===== config.mk =====
export PLATFORM = ihp-sg13g2
export DESIGN_NAME = pwm_sample_pacer_flat
export DESIGN_NICKNAME = d
export VERILOG_FILES = /design/src/rtl/pwm_sample_pacer_if.sv /design/src/rtl/pwm_sample_pacer.sv /design/src/flat_wrapper.sv
export SDC_FILE = /design/constraint.sdc
export NUM_CORES = 1
export LEC_CHECK = 0
export BUFFER_PORTS_ARGS = -buffer_cell sg13g2_buf_2
export CORE_ASPECT_RATIO = 0.75
export CORE_MARGIN = 20
export CORE_UTILIZATION = 35
export CTS_CLUSTER_DIAMETER = 100
export DETAILED_ROUTE_END_ITERATION = 8
export GPL_ROUTABILITY_DRIVEN = 0
export GPL_TIMING_DRIVEN = 0
export SLEW_MARGIN = 40
export SYNTH_ARGS = -nofsm -noshare
export SYNTH_HDL_FRONTEND = slang
export SYNTH_SLANG_ARGS = --single-unit

===== constraint.sdc =====
create_clock -name clk -period 2.3 [get_ports clk]
set_clock_uncertainty 0.1 [all_clocks]
set_input_delay 0.115 -clock clk [delete_from_list [all_inputs] [get_ports clk]]
set_output_delay 0.115 -clock clk [all_outputs]
set_load 0.01 [all_outputs]

===== src/rtl/pwm_sample_pacer_if.sv =====
// Sample stream handshake into the PWM pacer.
// Producer drives data/valid, pacer returns ready.
interface pwm_sample_pacer_if #(
  parameter int res = 8
);
  logic [res-1:0] s_data;
  logic           s_valid;
  logic           s_ready;

  modport master (
    output s_data,
    output s_valid,
    input  s_ready
  );

  modport slave (
    input  s_data,
    input  s_valid,
    output s_ready
  );
endinterface


===== src/rtl/pwm_sample_pacer.sv =====
// Burst-in / paced-out sample FIFO feeding the PWM generator.
// One sample released per fclkm/fs cycles; underrun is sticky.
module pwm_sample_pacer #(
  parameter int res   = 8,
  parameter int depth = 16,
  parameter int fclkm = 16000000,
  parameter int fs    = 10000,
  parameter bit hold_on_underrun = 1'b1
) (
  input  logic                   clk,
  input  logic                   rst_n,
  input  logic                   enable,
  input  logic                   clr_underrun,
  pwm_sample_pacer_if.slave      s,
  output logic [res-1:0]         d_out,
  output logic                   strobe,
  output logic [$clog2(depth):0] level,
  output logic                   underrun
);

  localparam int div_n = fclkm / fs;
  localparam int aw    = $clog2(depth);
  localparam int lw    = aw + 1;
  localparam int cw    = $clog2(div_n);
  localparam logic [res-1:0] mid =
    {1'b1, {(res-1){1'b0}}};

  logic [res-1:0] mem [depth];
  logic [aw-1:0]  wr_ptr;
  logic [aw-1:0]  rd_ptr;
  logic [cw-1:0]  cnt;
  logic           full;
  logic           empty;
  logic           tick;
  logic           push;
  logic           pop;

  assign full  = (level == lw'(depth));
  assign empty = (level == '0);
  assign tick  = enable && (cnt == cw'(div_n - 1));
  assign push  = s.s_valid && !full;
  assign pop   = tick && !empty;

  assign s.s_ready = !full;

  // Storage needs no reset; level gates every read.
  always_ff @(posedge clk) begin
    if (push) begin
      mem[wr_ptr] <= s.s_data;
    end
  end

  always_ff @(posedge clk or negedge rst_n) begin
    if (!rst_n) begin
      wr_ptr   <= '0;
      rd_ptr   <= '0;
      cnt      <= '0;
      level    <= '0;
      d_out    <= mid;
      strobe   <= 1'b0;
      underrun <= 1'b0;
    end else begin
      if (enable) begin
        cnt <= tick ? '0 : cnt + 1'b1;
      end
      if (push) begin
        wr_ptr <= wr_ptr + 1'b1;
      end
      if (pop) begin
        rd_ptr <= rd_ptr + 1'b1;
      end
      unique case (1'b1)
        push && !pop: level <= level + 1'b1;
        pop && !push: level <= level - 1'b1;
        default:      level <= level;
      endcase
      strobe <= tick;
      if (pop) begin
        d_out <= mem[rd_ptr];
      end else if (tick && !hold_on_underrun) begin
        d_out <= mid;
      end
      // A fresh underrun beats a same-cycle clear.
      if (tick && empty) begin
        underrun <= 1'b1;
      end else if (clr_underrun) begin
        underrun <= 1'b0;
      end
    end
  end

endmodule

===== src/flat_wrapper.sv =====
// flat-port wrapper written by rule: the top's interface ports become plain ports
module pwm_sample_pacer_flat 
#(
  parameter int res   = 8,
  parameter int depth = 16,
  parameter int fclkm = 16000000,
  parameter int fs    = 10000,
  parameter bit hold_on_underrun = 1'b1
)
  (clk, rst_n, enable, clr_underrun, d_out, strobe, level, underrun, s_s_data, s_s_valid, s_s_ready);
  pwm_sample_pacer_if #(.res(res)) s_i ();
  input  logic clk;
  input  logic rst_n;
  input  logic enable;
  input  logic clr_underrun;
  output logic [res-1:0] d_out;
  output logic strobe;
  output logic [$clog2(depth):0] level;
  output logic underrun;
  input wire logic [$bits(s_i.s_data)-1:0] s_s_data;
  input wire logic [$bits(s_i.s_valid)-1:0] s_s_valid;
  output wire logic [$bits(s_i.s_ready)-1:0] s_s_ready;
  assign s_i.s_data = s_s_data;
  assign s_i.s_valid = s_s_valid;
  assign s_s_ready = s_i.s_ready;
  pwm_sample_pacer #(.res(res), .depth(depth), .fclkm(fclkm), .fs(fs), .hold_on_underrun(hold_on_underrun)) u_core (.clk(clk), .rst_n(rst_n), .enable(enable), .clr_underrun(clr_underrun), .s(s_i), .d_out(d_out), .strobe(strobe), .level(level), .underrun(underrun));
endmodule

Word level (Yosys, flattened, before mapping):

Memory sizes are Yosys's and may differ from the RTL's. A register that Yosys moved wholly into a read port is not among the register bits.
Index checks and enable logic that the tools add are counted.

* register bits after elaboration: 26
* latch bits: 0
* bits in writable memories: 128
* bits in read-only memories: 0
* input port bits: 13
* output and inout bits: 16
* memories: 1

* $add $sub $neg: 5
* multiply operators: 0
* divide/modulo/power cells: 0
* magnitude comparators: 0
* equal/unequal tests: 2
* shift operators: 0
* muxes and demuxes: 6
* bitwise operators: 0
* reduce and logical (&&, ||, !) cells: 14

Memories
* u_core.mem: words 16, bits a word 8, read ports 1, clocked after Yosys merged registers in 1, write ports 1, line pwm_sample_pacer.sv:28 `logic [res-1:0] mem [depth];`

Operators with widths (count)
* adder 11 x 1 -> 11 bit (second input constant): 1
* == test 11 bit (second input constant): 1
* two-way mux 11 bit: 1
* one-hot mux 5 bit (2 select lines): 1
* adder 4 x 1 -> 4 bit (second input constant): 2
* logical AND 1 bit: 6
* adder 5 x 1 -> 5 bit (second input constant): 1
* == test 5 bit (second input constant): 1
* zero test 1 bit: 5
* zero test 5 bit: 1
* subtractor 5 x 1 -> 5 bit (second input constant): 1
* two-way mux 1 bit: 4
* nonzero test 2 bit: 2

Longest topological paths before layout:

Gate-level depths: netlist of run 1.

* depth after elaboration: 6
* mapped depth: 9
* depth with buffers taken out: 5

Worst setup path after synthesis of run 1:

Ideal clock, no wire load.

* path kind: register to register
* from: register u_core.level[0]
* to: memory u_core.mem[12][0]
* arrival time: 1112 ps
* required time: 2078 ps
* setup slack: 966 ps
* stages on the path, launching flop included: 9
* cell sequence: dfrbpq_1 -> buf_8 -> nor4_2 -> a21o_2 -> buf_8 -> nor3_2 -> nand3_1 -> buf_4 -> mux2_1

* word-level cells in the longest chain between the ends: 5

RTL lines
* start, declared: line pwm_sample_pacer.sv:17 `output logic [$clog2(depth):0] level,`
* start signal, assigned: line pwm_sample_pacer.sv:73 `push && !pop: level <= level + 1'b1;`
* start signal, assigned: line pwm_sample_pacer.sv:74 `pop && !push: level <= level - 1'b1;`
* start signal, assigned: line pwm_sample_pacer.sv:75 `default: level <= level;`
* == test 5 bit: line pwm_sample_pacer.sv:38 `assign full = (level == lw'(depth));`
* zero test 1 bit: line pwm_sample_pacer.sv:41 `assign push = s.s_valid && !full;`
* logical AND 1 bit: line pwm_sample_pacer.sv:41
* two-way mux 1 bit: line pwm_sample_pacer.sv:48 `if (push) begin`
* two-way mux 1 bit (not written as such): line pwm_sample_pacer.sv:49 `mem[wr_ptr] <= s.s_data;`
* end, declared: line pwm_sample_pacer.sv:28

Every way passes these cells.

==> results of run 1 <==
logic make-up (layout without fill, tap and decap cells):
kind of cell | Yosys count | in the layout
other cells | 1 | 128
mux | 179 | 179
buf+inv | 62 | 168
flops | 162 | 162
simple gates | 63 | 63
compound gates | 9 | 9
xor+xnor | 20 | 20
synthesized netlist by cell type, types with 2 or more instances:
cell / number / area share [%]
and2_1: 2 / 0.13
nor4_2: 3 / 0.48
and4_1: 2 / 0.21
buf_1: 22 / 1.2
and3_1: 2 / 0.19
nor3_2: 3 / 0.36
nor2_1: 5 / 0.27
nor2b_2: 3 / 0.28
xor2_1: 5 / 0.53
dfrbpq_1: 162 / 58
nand3_1: 8 / 0.53
mux4_1: 40 / 11
xnor2_1: 15 / 1.6
a21oi_1: 2 / 0.13
buf_4: 13 / 1.4
inv_1: 10 / 0.40
o21ai_1: 4 / 0.27
buf_8: 7 / 1.2
nor3_1: 2 / 0.13
buf_2: 9 / 0.60
mux2_1: 139 / 18
nand2b_1: 5 / 0.33
nand4_1: 2 / 0.16
nand2_1: 20 / 1.1
registers in the layout (all words and copies together), names as in the netlist:
name and cells:
u_core.cnt 11, u_core.d_out 8, u_core.level 5, u_core.mem 128, u_core.rd_ptr 4, u_core.strobe 1
u_core.underrun 1, u_core.wr_ptr 4
power by group through the flow:
stage	combinational (W)	sequential, W	clock, W
6_report	0.00168	0.00590	0.00298
5_1_grt	0.00182	0.00598	0.00315
4_1_cts	0.00169	0.00590	0.00302
3_5_place_dp	0.00166	0.00593	0
3_3_place_gp	0.00159	0.00585	0
2_1_floorplan	0.00134	0.00576	0
final cells by class:
cell class,instances,area share [%]
Sequential cell,162,47.7
Multi-Input combinational cell,271,30.4
Clock buffer,49,9.04
Tie cell,128,5.58
Buffer,51,3.58
Timing Repair Buffer,55,3.27
Inverter,11,0.371
Clock inverter,2,0.0654
what timing repair did:
action                    CTS  global route
setup buffers               0             0
hold endpoints to repair   57             0
hold buffers               12             0
metrics by stage:
| step | setup WS, ps | hold WS [ps] | cell area (sq um) | util (%) | total power [W] |
|---|---|---|---|---|---|
| 3_3_place_gp | 635 | 169 | 14800 | 39.0 | 0.00744 |
| 6_report | 368 | 176 | 16600 | 44.0 | 0.0106 |
| 2_1_floorplan | 966 | 88.2 | 14600 | - | 0.00711 |
| 4_1_cts | 347 | 162 | 16600 | 44.0 | 0.0106 |
| 3_5_place_dp | 380 | 177 | 14900 | 39.5 | 0.00759 |
| 5_1_grt | 253 | 159 | 16600 | 44.0 | 0.0109 |
worst paths after layout:
path	end	cells past startpoint	slack [ps]
worst max-delay path	u_core.d_out[4]	7	370
worst min-delay path	u_core.cnt[0]	3	180
worst max register to register	u_core.d_out[4]	7	370
worst min register to register	u_core.d_out[7]	2	190
max in group asynchronous	u_core.cnt[9]	5	1040
min in group asynchronous	u_core.d_out[7]	2	240
layer usage:
layer   share of wire [%]  GRT usage, %  vias to the layer above
Metal1                  -             -                     2293
Metal3                 47          10.3                       34
Metal4                1.1             0                        0
Metal2                 52          13.8                     2030
Metal5                  0             0                        -
worst min-delay path: cells and delay by family:
family / cells / cell delay, ps
XOR/XNOR: 1 / 60
buffers and inverters: 2 / 430
==> results.md, run 1 <==
- Status: finished with violations
- Violated checks: max-fanout violations
- Num CTS Buffers: 49
- Well Taps: 0
- Simple-Gate Fraction of Synth Area: under 10%
- Critical setup path kind: register to register
- Multi-input gate area: 0.00506 sq mm
- Least-Margin Pin Slew: approximately 570 ps
- Vias in the first global route: 4910
- H-tree levels: 5
- Metal2 WL: ~13000 um
- DR vias/cell: 5.98
- Post-cts repair resize count: 0
- Via count: around 4400
- Pre-Repair DR Iteration Count: 4
- IO Port Bufs: 20
- CTS tree: built
- FF/Latch Area: 0.00794 sq mm
- Switching share of power: about 18%
- Crit path DAT: about 2100 ps
- Fmax: 0.518 GHz
- Final setup vio count: 0
- CTS Sinks: 162
- Compound-Gate Fraction of Synth Area: less than 1%
- Chip height: 211 um
- Pin count of the biggest net entering global routing: 17
- Buffers and inverters on the worst path: 4
- Worst-Skew Late Latency: between 300 and 400 ps
- Worst vdd ir: about 6.4 mV
- RSZ-0062 raised after global routing: no
- Critical path startpoint category: register
- CP top delay family: buffers and inverters
- Total track usage: 5.95%
- IO Pins: 29
- LEAKAGE: between 1000 and 1500 nW
- Worst EP required: 2450 ps
- CP max stage cell: buf_1
- # diodes: 0
- Hold crit path type: primary input to register
- Wire per inst: 34.0 um
- Avg Cell Area, Syn: 27.5 sq um
- Commonest non-fill, non-tap cell in the layout: dfrbpq_1
- Logic pwr share: around 16%
- Power Density: 635 mW/mm^2
- Clk root buf: buf_8
- Metal4 wire len: 282 um
- Final wirelength: 24800 um
- Synth cell types: 35
- 1st-iter DRT viols: 144
- Reg power frac: 55.9%
- Post-synth top flop: dfrbpq_1
- Die area: 0.0566 sq mm
- Initial antenna violation count: 0
- Yosys warning count: 1
- Synth Register Bits: 162
- Post-synthesis xor/xnor area fraction: 2.12%
- Most frequent cells in the layout: dfrbpq_1, mux2_1, tiehi, buf_1
- CP startpoint: u_core.rd_ptr[2]
- Slew margin rel.: 77.4%
- Final TNS setup: 0 ps
- Global-route wire length before repair: 37700 um
- Slew Viols, Final: 0
- Final cell count without fillers: between 700 and 800
- Tcrit/Tclk final: 84.0%
- MaxCap Viol Count: 0
- CP endpoint kind: register
- Clock transition at path regs: ~30 ps
- DIE WIDTH: roughly 270 um
- Dpl hpwl: 18100 um
- Main combinational cell family by area after synthesis: multiplexers
- Rows: 44
- Total gr overflow: 0
- Psw: a little under 0.002 W
- Share of layout cells above drive strength 1: between 15 and 20%
- Cell count after synthesis: between 400 and 500
- Effective utilization at floorplan: around 36%
- Min Tclk post-route: slightly below 2000 ps
- CTS Buffer Depth: 3
- Final antenna-violating net count: 0
- Crit Path Max Fanout: 8
- Crit path top cell by count: buf_1
- Final Hold Fails: 0
- Post-synthesis mux area share: between 20 and 30%
- DR WL Metal3: 11600 um
- Layout Nets: 742
- Netlist Area Pre-Place: 0.0137 sq mm
- Worst-path cell chain: buf_1 -> buf_1 -> buf_2 -> buf_1 -> mux4_1 -> mux4_1 -> mux2_1
- Worst hold start: enable
- Area Growth Syn to Fin: 21.8%
- FILL cells: 2109
- Drt drc: 0
- Placed cells: between 600 and 700
- Core ar.: ~0.038 sq mm
- Sequential share of the synthesized area: 58.1%
- Worst reg2reg startpoint: u_core.rd_ptr[2]
- CP peak stage delay: 340 ps
- Power Internal: 0.00861 W
- Pins over their fanout limit: 1
- Clock network power share: between 20 and 30%
Note: power is estimated with default switching activity, not from simulation.
==> run 2: changes to the inputs <==
==> constraint.sdc (replaced) <==
create_clock -name clk -period 1.8 [get_ports clk]
set_clock_uncertainty 0.1 [all_clocks]
set_input_delay 0.09 -clock clk [delete_from_list [all_inputs] [get_ports clk]]
set_output_delay 0.09 -clock clk [all_outputs]
set_load 0.01 [all_outputs]
==> run 2 against run 1 <==
  * The run still ends with max-fanout violations unresolved
  * Sequential share of layout area about the same
  * First-iteration DRC count down 2.8%
  * Combinational power rose by 28%
  * Hold slack got worse by 24 ps
  * Non-clock buffer count unchanged
  * Cell count did not move
  * Critical path type unchanged
==> results.md, run 2 (same netlist as run 1, synthesis figures left out) <==
- Drt drc: 0
- Multi-input gate area: 0.00506 sq mm
- Min Tclk post-route: 1670 ps
- Die area: 0.0566 sq mm
- Crit path DAT: 1830 ps
- Pins over their fanout limit: 1
- Least-Margin Pin Slew: about 440 ps
- Rows: 44
- Top flop regs: u_core.mem x128, u_core.cnt x11, u_core.d_out x8
- Wire per inst: about 34 um
- Initial antenna violation count: 0
- # diodes: 0
- Clock network power share: 28.2%
- Well Taps: 0
- WHS Path Cells: 3
- CTS tree: built
- Final TNS setup: 0 ps
- Via count: 4367
- Tcrit/Tclk final: 93.0%
- Pin count of the biggest net entering global routing: 17
- Largest register by flop count: u_core.mem
- Post-Place Cell Area: 0.0149 sq mm
- Worst vdd ir: approximately 8.1 mV
- CP endpoint kind: register
- Worst reg-to-reg path cell count: 6
- Switching share of power: 18.5%
- Power Density: between 800 and 900 mW/mm^2
- Num CTS Buffers: 49
- Power Internal: 0.0110 W
- DR vias/cell: 5.99
- Worst hold start: enable
- Worst EP required: 1950 ps
- Most frequent cells in the layout: dfrbpq_1, mux2_1, tiehi, buf_8, mux4_1
- Worst setup margin: approximately 130 ps
- MaxCap Viol Count: 0
- Pre-Repair DR Iteration Count: 4
- CP startpoint: u_core.rd_ptr[0]
- Largest register FFs: 128
- CP top delay family: multiplexers
- Final Hold Fails: 0
- Hold crit path type: primary input to register
- Fmax: 0.597 GHz
- Final wirelength: 24800 um
- Critical path startpoint category: register
- CTS Buffer Depth: 3
- Worst reg2reg startpoint: u_core.rd_ptr[0]
- R2R Setup Slk: 130 ps
- Effective utilization at floorplan: 36.1%
- Dpl ws: -120 ps
- Total track usage: 5.95%
- Worst-path cell chain: buf_2 -> buf_2 -> buf_2 -> mux4_1 -> mux4_1 -> mux2_1
- Hold slack: 151 ps
- CTS Sinks: about 160
- Dpl hpwl: 18100 um
- Slew Viols, Final: 0
- DIE WIDTH: 268 um
- Critical setup path kind: register to register
- Total gr overflow: 0
- Clock transition at path regs: 20 ps
- Crit path top cell by count: buf_2
- Setup Fix Bufs, Post-CTS: 0
- Vias in the first global route: 4905
- Logic pwr share: 15.9%
- Commonest non-fill, non-tap cell in the layout: dfrbpq_1
- IO Port Bufs: 20
- CP max stage cell: mux4_1
- Crit Path Max Fanout: 8
- Global-route wire length before repair: between 30000 and 40000 um
- RSZ-0062 raised after global routing: no
- Slew margin rel.: 82.5%
- Chip height: 211 um
- IO Pins: 29
- Violated checks: max-fanout violations
- Core ar.: between 0.03 and 0.04 sq mm
- H-tree levels: 5
- Layout Nets: approximately 740
- Final antenna-violating net count: 0
- Status: finished with violations
- Worst-Skew Late Latency: 370 ps
- Core Util, Final: approximately 44%
- Final Instance Area: between 0.015 and 0.02 sq mm
- FILL cells: around 2100
- Final setup vio count: 0
- LEAKAGE: ~1500 nW
- Reg power frac: 55.8%
- Psw: approximately 0.0025 W
- Area Growth Syn to Fin: 21.9%
- 1st-iter DRT viols: 140
- FF/Latch Area: 0.00794 sq mm
- Clk root buf: buf_8
- Buffers and inverters on the worst path: 3
- Share of layout cells above drive strength 1: between 10% and 20%
- CP peak stage delay: 300 ps
- Levels on crit path: 6
## run 2: changes by cell type in the layout (fill, tap and decap cells not counted)
cell / previous run / this run
buf_2: 29 / 35
buf_1: 45 / 39
## run 2: path summary, 6_finish.rpt
kind / end
worst max register to register: u_core.d_out[1]
worst max-delay path: u_core.d_out[1]
min in group asynchronous: u_core.d_out[7]
worst min-delay path: u_core.cnt[0]
max in group asynchronous: u_core.cnt[9]
worst min register to register: u_core.cnt[2]
## run 2: repair_timing
action / CTS / global route
endpoints found under the setup margin: 8 / 11
gates resized for setup: 3 / 3
hold buffers: 12 / 0
endpoints found under the hold margin: 63 / 0
## run 2: power by group through the flow
| stage | clock network (W) | logic, W | registers (W) |
|---|---|---|---|
| 6_report | 0.00381 | 0.00215 | 0.00754 |
| 5_1_grt | 0.00402 | 0.00232 | 0.00765 |
| 3_5_place_dp | 0 | 0.00212 | 0.00758 |
| 2_1_floorplan | 0 | 0.00171 | 0.00737 |
| 3_3_place_gp | 0 | 0.00203 | 0.00747 |
| 4_1_cts | 0.00385 | 0.00216 | 0.00754 |
## run 2: worst register-to-register path: cells and delay by family (launching register included)
family / cells / stage delay, ps
muxes: 3 / 660
DFF: 1 / 170
buffers and inverters: 3 / 640
## run 2: cell type report
class	instances	area share, %
plain buffers	51	3.57
clock buffers	49	9.03
clock inverters	2	0.0654
inverters	11	0.370
multi-input cells	271	30.4
flip-flops and latches	162	47.6
tie cells	128	5.58
repair buffers	55	3.33
## run 2: per-stage QoR
step	power (W)	instances
floorplan	0.00908	623
CTS	0.0136	729
global placement	0.00950	643
finish	0.0135	729
detailed placement	0.00970	666
global route	0.0140	729
## run 2: metal layers
layer / wire length [um] / part of all wire (%) / vias to the layer above / GRT usage [%]
Metal1: - / - / 2292 / -
Metal3: 11600 / 47 / 30 / 10.3
Metal4: 168 / 0.68 / 0 / 0
Metal2: 13000 / 53 / 2045 / 13.8
Metal5: 0 / 0 / - / 0
==> run 3: changes to the inputs <==
--- a/config.mk
+++ b/config.mk
@@ -8,11 +8,12 @@
 export BUFFER_PORTS_ARGS = -buffer_cell sg13g2_buf_2
 export CORE_ASPECT_RATIO = 0.75
 export CORE_MARGIN = 20
-export CORE_UTILIZATION = 35
+export CORE_UTILIZATION = 55
 export CTS_CLUSTER_DIAMETER = 100
 export DETAILED_ROUTE_END_ITERATION = 8
 export GPL_ROUTABILITY_DRIVEN = 0
 export GPL_TIMING_DRIVEN = 0
+export PLACE_DENSITY = 0.75
 export SLEW_MARGIN = 40
 export SYNTH_ARGS = -nofsm -noshare
 export SYNTH_HDL_FRONTEND = slang
==> run 3 against run 2 <==
  * The flow still finishes with violations (max-fanout violations)
  * Sequential share of layout area is essentially flat
  * Combinational power is essentially flat
  * Sequential power is essentially flat
  * Routed wire length shrank 6.7%
  * Critical endpoint is now u_core.d_out[2]
==> results.md, run 3 (same netlist as run 1, synthesis figures left out) <==
- Critical setup path kind: register to register
- Initial antenna violation count: 0
- Most frequent cells in the layout: dfrbpq_1, mux2_1, tiehi, buf_1
- Worst EP required: 1940 ps
- H-tree levels: 5
- Power Density: 810 mW/mm^2
- Crit Path Max Fanout: 8
- DIE WIDTH: 222 um
- Total track usage: between 8 and 9%
- Slew margin rel.: 84.3%
- Post-Place Cell Area: 0.0149 sq mm
- Final Instance Area: roughly 0.017 sq mm
- IO Pins: 29
- DR vias/cell: 5.97
- Chip height: 177 um
- Effective utilization at floorplan: 56.9%
- Final setup vio count: 0
- Violated checks: max-fanout violations
- Metal2 Track Usage GR: 19.7%
- MaxCap Viol Count: 0
- Wire per inst: 31.7 um
- Min Tclk post-route: 1660 ps
- Rows: 35
- Least-Margin Pin Slew: 395 ps
- Layout Nets: 744
- Pre-Repair DR Iteration Count: 4
- Fmax: 0.601 GHz
- # diodes: 0
- Crit path DAT: approximately 1800 ps
- Critical path startpoint category: register
- Via count: 4363
- Drt drc: 0
- CTS Sinks: 162
- RSZ-0062 raised after global routing: no
- Largest register by flop count: u_core.mem
- Hold crit path type: primary input to register
- Core Util, Final: 69.4%
- LEAKAGE: 600 nW
- CTS Buffer Depth: 3
- Global route hottest layer: Metal2
- Num CTS Buffers: 49
- Commonest non-fill, non-tap cell in the layout: dfrbpq_1
- Clk root buf: buf_8
- Top flop regs: u_core.mem x128, u_core.cnt x11, u_core.d_out x8
- Final Hold Fails: 0
- Final antenna-violating net count: 0
- Total gr overflow: 0
- Metal3 usage: a little over an eighth
- Area Growth Syn to Fin: 22.0%
- Core ar.: 0.0240 sq mm
- Well Taps: 0
- Die area: between 0.03 and 0.04 sq mm
- Final TNS setup: 0 ps
- Worst reg-to-reg path cell count: 6
- Tcrit/Tclk final: 92.5%
- Worst-Skew Late Latency: 370 ps
- Hold slack: 170 ps
- Largest register FFs: 128
- Share of layout cells above drive strength 1: 16.0%
- 1st-iter DRT viols: 187
- Dpl hpwl: between 15000 and 20000 um
- Pin count of the biggest net entering global routing: 17
- Clock transition at path regs: 30 ps
- Worst vdd ir: 8.86 mV
- CP endpoint kind: register
- Metal4 usage: 0%
- Vias in the first global route: 4766
- Slew Viols, Final: 0
- Global-route wire length before repair: ~35000 um
- IO Port Bufs: 20
- Pins over their fanout limit: 1
- Status: finished with violations
- CTS tree: built
- FILL cells: 974
- WHS Path Cells: 3
- Final wirelength: 23100 um
run 3: cell count changes in the layout (fill, tap and decap cells not counted):
cell / delta
buf_1: +2
run 3: metal layers:
metal / share of wire [%] / wire, um
Metal2: 55 / 12600
Metal3: 45 / 10300
Metal4: 0.88 / 204
Metal5: 0 / 0
run 3: report_power, final:
group / internal, W / switching, W / total [W]
logic: 0.00141 / 0.000724 / 0.00213
clock network: 0.00264 / 0.00121 / 0.00384
registers: 0.00696 / 0.000573 / 0.00753
total: 0.0110 / 0.00251 / 0.0135
run 3: worst paths after layout:
check,from,endpoint,slack [ps]
setup reg to reg,u_core.rd_ptr[0],u_core.d_out[2],140
setup / recovery,u_core.rd_ptr[0],u_core.d_out[2],140
hold reg to reg,u_core.cnt[2],u_core.cnt[2],180
max in group asynchronous,rst_n,u_core.d_out[3],590
hold / removal,enable,u_core.cnt[0],170
min in group asynchronous,rst_n,u_core.rd_ptr[1],180
run 3: critical path, cell delays in order, from the launching register on:
cell      delay, ps
dfrbpq_1        170
buf_2           170
buf_2           170
buf_2           260
mux4_1          340
mux4_1          200
mux2_1          120
run 3: what timing repair did:
item | CTS | global route
resized for setup | 3 | 3
setup endpoints to repair | 8 | 15
hold endpoints to repair | 63 | 0
setup buffers | 0 | 2
pin swaps | 0 | 1
hold buffers | 12 | 0
run 3: cell type report:
cell class	count	area, sq um	area share, %
tie cells	128	929	5.57
repair buffers	57	570	3.42
clock buffers	49	1500	9.02
plain buffers	51	595	3.57
flip-flops and latches	162	7940	47.6
clock inverters	2	10.9	0.0653
multi-input cells	271	5060	30.4
inverters	11	61.7	0.370
run 3: per-stage QoR:
step | setup WS, ps | total power [W] | cells
floorplan | 466 | 0.00908 | 623
detailed placement | -105 | 0.00966 | 666
global placement | 161 | 0.00952 | 643
finish | 135 | 0.0135 | 731
global route | 15.1 | 0.0140 | 731
CTS | 15.1 | 0.0135 | 729
